[config.mk]
export PLATFORM = asap7
export DESIGN_NAME = regfile_scoreboard
export DESIGN_NICKNAME = d
export VERILOG_FILES = /design/src/rtl/regfile_scoreboard.sv
export SDC_FILE = /design/constraint.sdc
export NUM_CORES = 2
export LEC_CHECK = 0
export BUFFER_PORTS_ARGS = -buffer_cell BUFx2_ASAP7_75t_R
export CAP_MARGIN = 20
export CORE_MARGIN = 0.75
export CORE_UTILIZATION = 30
export CORNER = BC
export DETAILED_ROUTE_END_ITERATION = 10
export GPL_TIMING_DRIVEN = 0
export RECOVER_POWER = 25
export SLEW_MARGIN = 15
export SYNTH_ARGS = -nofsm -noshare
export SYNTH_HDL_FRONTEND = slang
export SYNTH_SLANG_ARGS = --single-unit
export TNS_END_PERCENT = 30
[constraint.sdc]
# times in ps, capacitances in fF
create_clock -name clk -period 2130 [get_ports clk]
set_input_delay 0 -clock clk [delete_from_list [all_inputs] [get_ports clk]]
set_output_delay 0 -clock clk [all_outputs]
set_load 3 [all_outputs]
[src/rtl/regfile_scoreboard.sv]
// XLEN x NREG register file with NRD combinational read ports, WB->read bypass and a
// per-register pending-write scoreboard driving a decode stall. Optional REGFILE_DEBUG_EN adds debug taps.
module regfile_scoreboard #(
  parameter int XLEN   = 32,
  parameter int NREG   = 32,
  parameter int NRD    = 2,
  parameter int MAXINF = 3,
  localparam int AW    = $clog2(NREG),
  localparam int CW    = $clog2(MAXINF + 1)
) (
  input  logic                clk,
  input  logic                rst,
  input  logic [NRD-1:0]      rd_en,
  input  logic [NRD*AW-1:0]   rd_addr,
  output logic [NRD*XLEN-1:0] rd_data,
  input  logic                iss_valid,
  input  logic [AW-1:0]       iss_rd,
  input  logic                wb_valid,
  input  logic [AW-1:0]       wb_addr,
  input  logic [XLEN-1:0]     wb_data,
  input  logic                flush,
  output logic                stall
`ifdef REGFILE_DEBUG_EN
  ,
  output logic [NREG*XLEN-1:0] dbg_regs,
  output logic [NREG-1:0]      dbg_pending
`endif
);

  logic [XLEN-1:0] regs [NREG];
  logic [CW-1:0]   cnt  [NREG];
  logic            wb_wr;
  logic            iss_fire;
  logic            stall_rd;
  logic            stall_waw;
  logic [NREG-1:0] inc_vec;
  logic [NREG-1:0] dec_vec;

  assign wb_wr    = wb_valid && (wb_addr != '0);
  assign iss_fire = iss_valid && !stall && (iss_rd != '0);

  always_comb begin
    logic [AW-1:0] a;
    a        = '0;
    rd_data  = '0;
    stall_rd = 1'b0;
    for (int unsigned i = 0; i < NRD; i++) begin
      a = rd_addr[i*AW +: AW];
      if (a == '0)
        rd_data[i*XLEN +: XLEN] = '0;
      else if (wb_valid && wb_addr == a)
        rd_data[i*XLEN +: XLEN] = wb_data;
      else
        rd_data[i*XLEN +: XLEN] = regs[a];
      // A single outstanding write landing this cycle is served by the bypass
      if (rd_en[i] && a != '0 &&
          ((cnt[a] > CW'(1)) || (cnt[a] == CW'(1) && !(wb_valid && wb_addr == a))))
        stall_rd = 1'b1;
    end
  end

  assign stall_waw = iss_valid && (iss_rd != '0) && (cnt[iss_rd] == CW'(MAXINF)) &&
                     !(wb_valid && wb_addr == iss_rd);
  assign stall     = stall_rd || stall_waw;

  always_comb begin
    inc_vec = '0;
    dec_vec = '0;
    if (iss_fire) inc_vec[iss_rd] = 1'b1;
    if (wb_wr)    dec_vec[wb_addr] = 1'b1;
  end

  always_ff @(posedge clk or posedge rst) begin
    if (rst) begin
      for (int unsigned r = 0; r < NREG; r++) begin
        regs[r] <= '0;
        cnt[r]  <= '0;
      end
    end else begin
      if (wb_wr) regs[wb_addr] <= wb_data;
      for (int unsigned r = 1; r < NREG; r++) begin
        if (flush)
          cnt[r] <= '0;
        else if (inc_vec[r] && !dec_vec[r])
          cnt[r] <= cnt[r] + CW'(1);
        else if (dec_vec[r] && !inc_vec[r] && cnt[r] != '0)
          cnt[r] <= cnt[r] - CW'(1);
      end
    end
  end

`ifdef REGFILE_DEBUG_EN
  always_comb begin
    dbg_regs    = '0;
    dbg_pending = '0;
    for (int unsigned r = 0; r < NREG; r++) begin
      dbg_regs[r*XLEN +: XLEN] = regs[r];
      dbg_pending[r]           = (cnt[r] != '0);
    end
  end
`endif

endmodule

==> flow_summary.json <==
{
  "m3_usage_pct": 31.4,
  "yosysWarnings": 1,
  "max-vdd-ir-drop_v": 0.00168,
  "ys_ff_latch": 1054,
  "num_vias": 106000,
  "track_usage_pct": 17.0,
  "via_per_inst": 9.93,
  "max_slew_margin_pct": 41.0,
  "synthesis.area_per_instance_um2": 0.127,
  "dp_hpwl_mm": 43.4,
  "p_leak_nw": 656,
  "cp.required_ps": 2231,
  "use_m4_pct": 12.6,
  "clk_pin_slew_ps": 14,
  "io_pins": 124,
  "remaining_drc_errors": 0,
  "fp.dieArea_um2": 3740,
  "slowest_delay_ps": 70,
  "portBuffers": 111,
  "arrival_ps": 560,
  "rsz0062_at_grt": "false",
  "power_density_nw_per_um2": 2240,
  "diodes": 0,
  "holdCritPathClass": "input pin to asynchronous set/reset pin",
  "m4WireLength_mm": 11.8,
  "whs_ps": 17.2,
  "fin_crit_ps": 459,
  "core_area_um2": 3540,
  "critical_path_class": "input pin to asynchronous set/reset pin",
  "async_reset_ff_share_pct": 100,
  "root_buffer": "BUFx16f",
  "drt_iter0_markers": 3759,
  "fillers": 16600,
  "slew_viol_final": 0,
  "synth-compound-area-share_pct": 31.4,
  "placed_cells": 10300,
  "cts-resized-gates": 0,
  "drive_gt1_share_pct": 38.9,
  "cts_tree": "done",
  "synth_fa_ha_area_share_pct": 0,
  "synthXorXnorAreaFrac_pct": 0.180,
  "hold_buffers": 326,
  "hold_viol": 0,
  "start_kind": "input pin",
  "start_util_pct": 30.1,
  "grt_pass1_vias": 82700,
  "grt_pass1_wl_mm": 71.0,
  "grt_use_m2_pct": 31.8,
  "fp.dieH_um": 61.1,
  "cp.buffers_inverters": 16,
  "routed_wl_mm": 56.1,
  "drv_cap": 0,
  "seq_area_frac_synth_pct": 37.4,
  "design.final.nets": 10100,
  "firstDrtPassIters": 6,
  "insertion_delay_ps": 89,
  "cts_buffer_depth": 3,
  "cp_common_cell": "BUFx2",
  "fin_cells": 10700,
  "crit_path_cell_trace": "BUFx2, BUFx2, BUFx2, BUFx2, BUFx2, BUFx2, BUFx2, INVx3, BUFx2, BUFx2, BUFx2, BUFx16f, BUFx16f, BUFx16f, BUFx16f, BUFx16f",
  "post-route-period-util_pct": 21.5,
  "syn_inst": 8430,
  "gp_congestion": 0.844,
  "top_usage_layer": "M2",
  "ant_nets": 0,
  "grt_overflow": 0,
  "cts_setup_buffers": 0,
  "num_rows": 220,
  "grt_max_degree": 54,
  "cts_made_buffers": 57,
  "setup_viol_count_final": 0,
  "syn2layout_area_growth_pct": 12.8,
  "fmax_mhz": 2180,
  "end_kind": "asynchronous set/reset pin",
  "ctsHtreeMaxLevel": 2,
  "cts.sink_count": 1054,
  "syn_area_um2": 1070,
  "seq_area_um2": 400,
  "synthFlopType": "DFFASRHQNx1",
  "drt-m2-wl_mm": 14.7,
  "status": "completed",
  "fin_setup_tns_ps": 0,
  "cp_slowest_cell": "BUFx2",
  "cp_top_family": "buffers and inverters",
  "path_max_fanout": 53,
  "synth-simple-area-share_pct": 21.6,
  "die_w_um": 61.1,
  "tightest_slew_ps": 189,
  "yosysUniqueCellTypes": 43,
  "multi_input_area_um2": 567,
  "synth_comb_area_leader": "compound AO/OA/AOI/OAI gates",
  "final.setup_skew_ps": 10.2,
  "wl_m3_mm": 24.2,
  "routedWlPerCell_um": 5.24
}
## worst reg2reg max path: cells and delay by family (launching register included)
kind	cells	stage delay, ps
flops	1	64
buf+inv	4	85
simple gates	4	106
compound gates	4	117
## cell usage after synthesis, drive strengths merged (5+ instances only)
cell,instances,share of area [%]
OR3,465,3.8
AOI22,25,0.34
OR2,46,0.38
AOI211,12,0.20
OAI21,121,1.3
AO22,6,0.074
OA211,1035,11
DFFASRHQN,1054,37
AOI21,20,0.22
AO32,9,0.098
XOR2,10,0.15
OA22,5,0.068
AND3,209,1.7
AO21,700,5.7
OR4,58,0.55
NAND2,1443,12
BUF,911,6.5
AND5,21,0.25
OAI22,28,0.38
NAND3,12,0.18
AO221,48,0.66
INV,708,2.9
AND4,33,0.32
OR5,17,0.19
NOR2,116,0.95
OA21,1131,11
AND2,177,1.5
## worst paths after layout
kind               startpoint     endpoint  slack, ps  cells past startpoint
max                       rst      regs[2]       1671                     16
min                       rst      cnt[51]         17                      9
max reg2reg            cnt[4]      cnt[20]       1739                     12
min reg2reg         regs[793]    regs[793]         49                      2
max in group clk   rd_addr[0]  rd_data[10]       1687                     14
min in group clk  wb_data[24]    regs[696]         20                      8
## placed cells by master, fill, tap and decap left out, types with 24 or more instances in the layout
cell and n:
NAND2x1 1443, BUFx2 1309, OA21x2 1131, DFFASRHQNx1 1054, TIEHIx1 1054, OA211x2 1035
INVx1 703, AO21x1 700, OR3x1 464, AND3x1 207, AND2x2 177, OAI21x1 121
NOR2x1 116, OR4x1 58, BUFx24 52, OR2x2 46, AO221x1 42, AND4x1 33
OAI22x1 28, BUFx16f 26, AOI22x1 25, BUFx3 24
## cells by family (layout without fill, tap and decap cells)
| group | count (synthesis) | in the layout |
|---|---|---|
| other | 1 | 1054 |
| flip-flops | 1054 | 1054 |
| buffers and inverters | 1619 | 2188 |
| XOR/XNOR | 12 | 12 |
| AO/OA/AOI/OAI | 3146 | 3146 |
| AND/OR/NAND/NOR | 2598 | 2598 |
## per-layer routing
| metal | up-vias | part of all wire, % |
|---|---|---|
| M1 | 31200 | - |
| M2 | 57800 | 26 |
| M3 | 14200 | 43 |
| M4 | 2849 | 21 |
| M5 | 403 | 8.5 |
| M6 | 24 | 0.92 |
| M7 | - | 0.11 |
## per-stage QoR
stage | util [%] | instance area (um2) | setup WS, ps | power [mW]
after global routing | 34.0 | 1200 | 1683 | 2.72
final | 34.0 | 1200 | 1671 | 2.69
after CTS | 34.0 | 1200 | 1721 | 2.65
after detailed placement | 32.4 | 1150 | 1721 | 1.94
after floorplan | - | 1110 | 89.0 | 1.81
after global placement | 32.2 | 1140 | -758 | 2.04
## power breakdown
group          switching, mW  internal (mW)  total [mW]
Sequential             0.141          0.869        1.01
Combinational          0.496          0.474       0.971
Clock                  0.314          0.400       0.713
## cell type report
| cell class | instances | area share, % |
|---|---|---|
| inverters | 708 | 2.58 |
| repair buffers | 462 | 3.23 |
| multi-input cells | 5756 | 47.1 |
| clock buffers | 73 | 2.26 |
| plain buffers | 911 | 5.72 |
| well taps | 662 | 1.60 |
| flip-flops and latches | 1054 | 33.2 |
| tie cells | 1054 | 3.83 |
| clock inverters | 34 | 0.457 |
## flip-flops by register name, summed over array words and instances, names as in the netlist
signal	flops
cnt	62
regs	992
No activity file was read; power rests on OpenSTA's default activity.
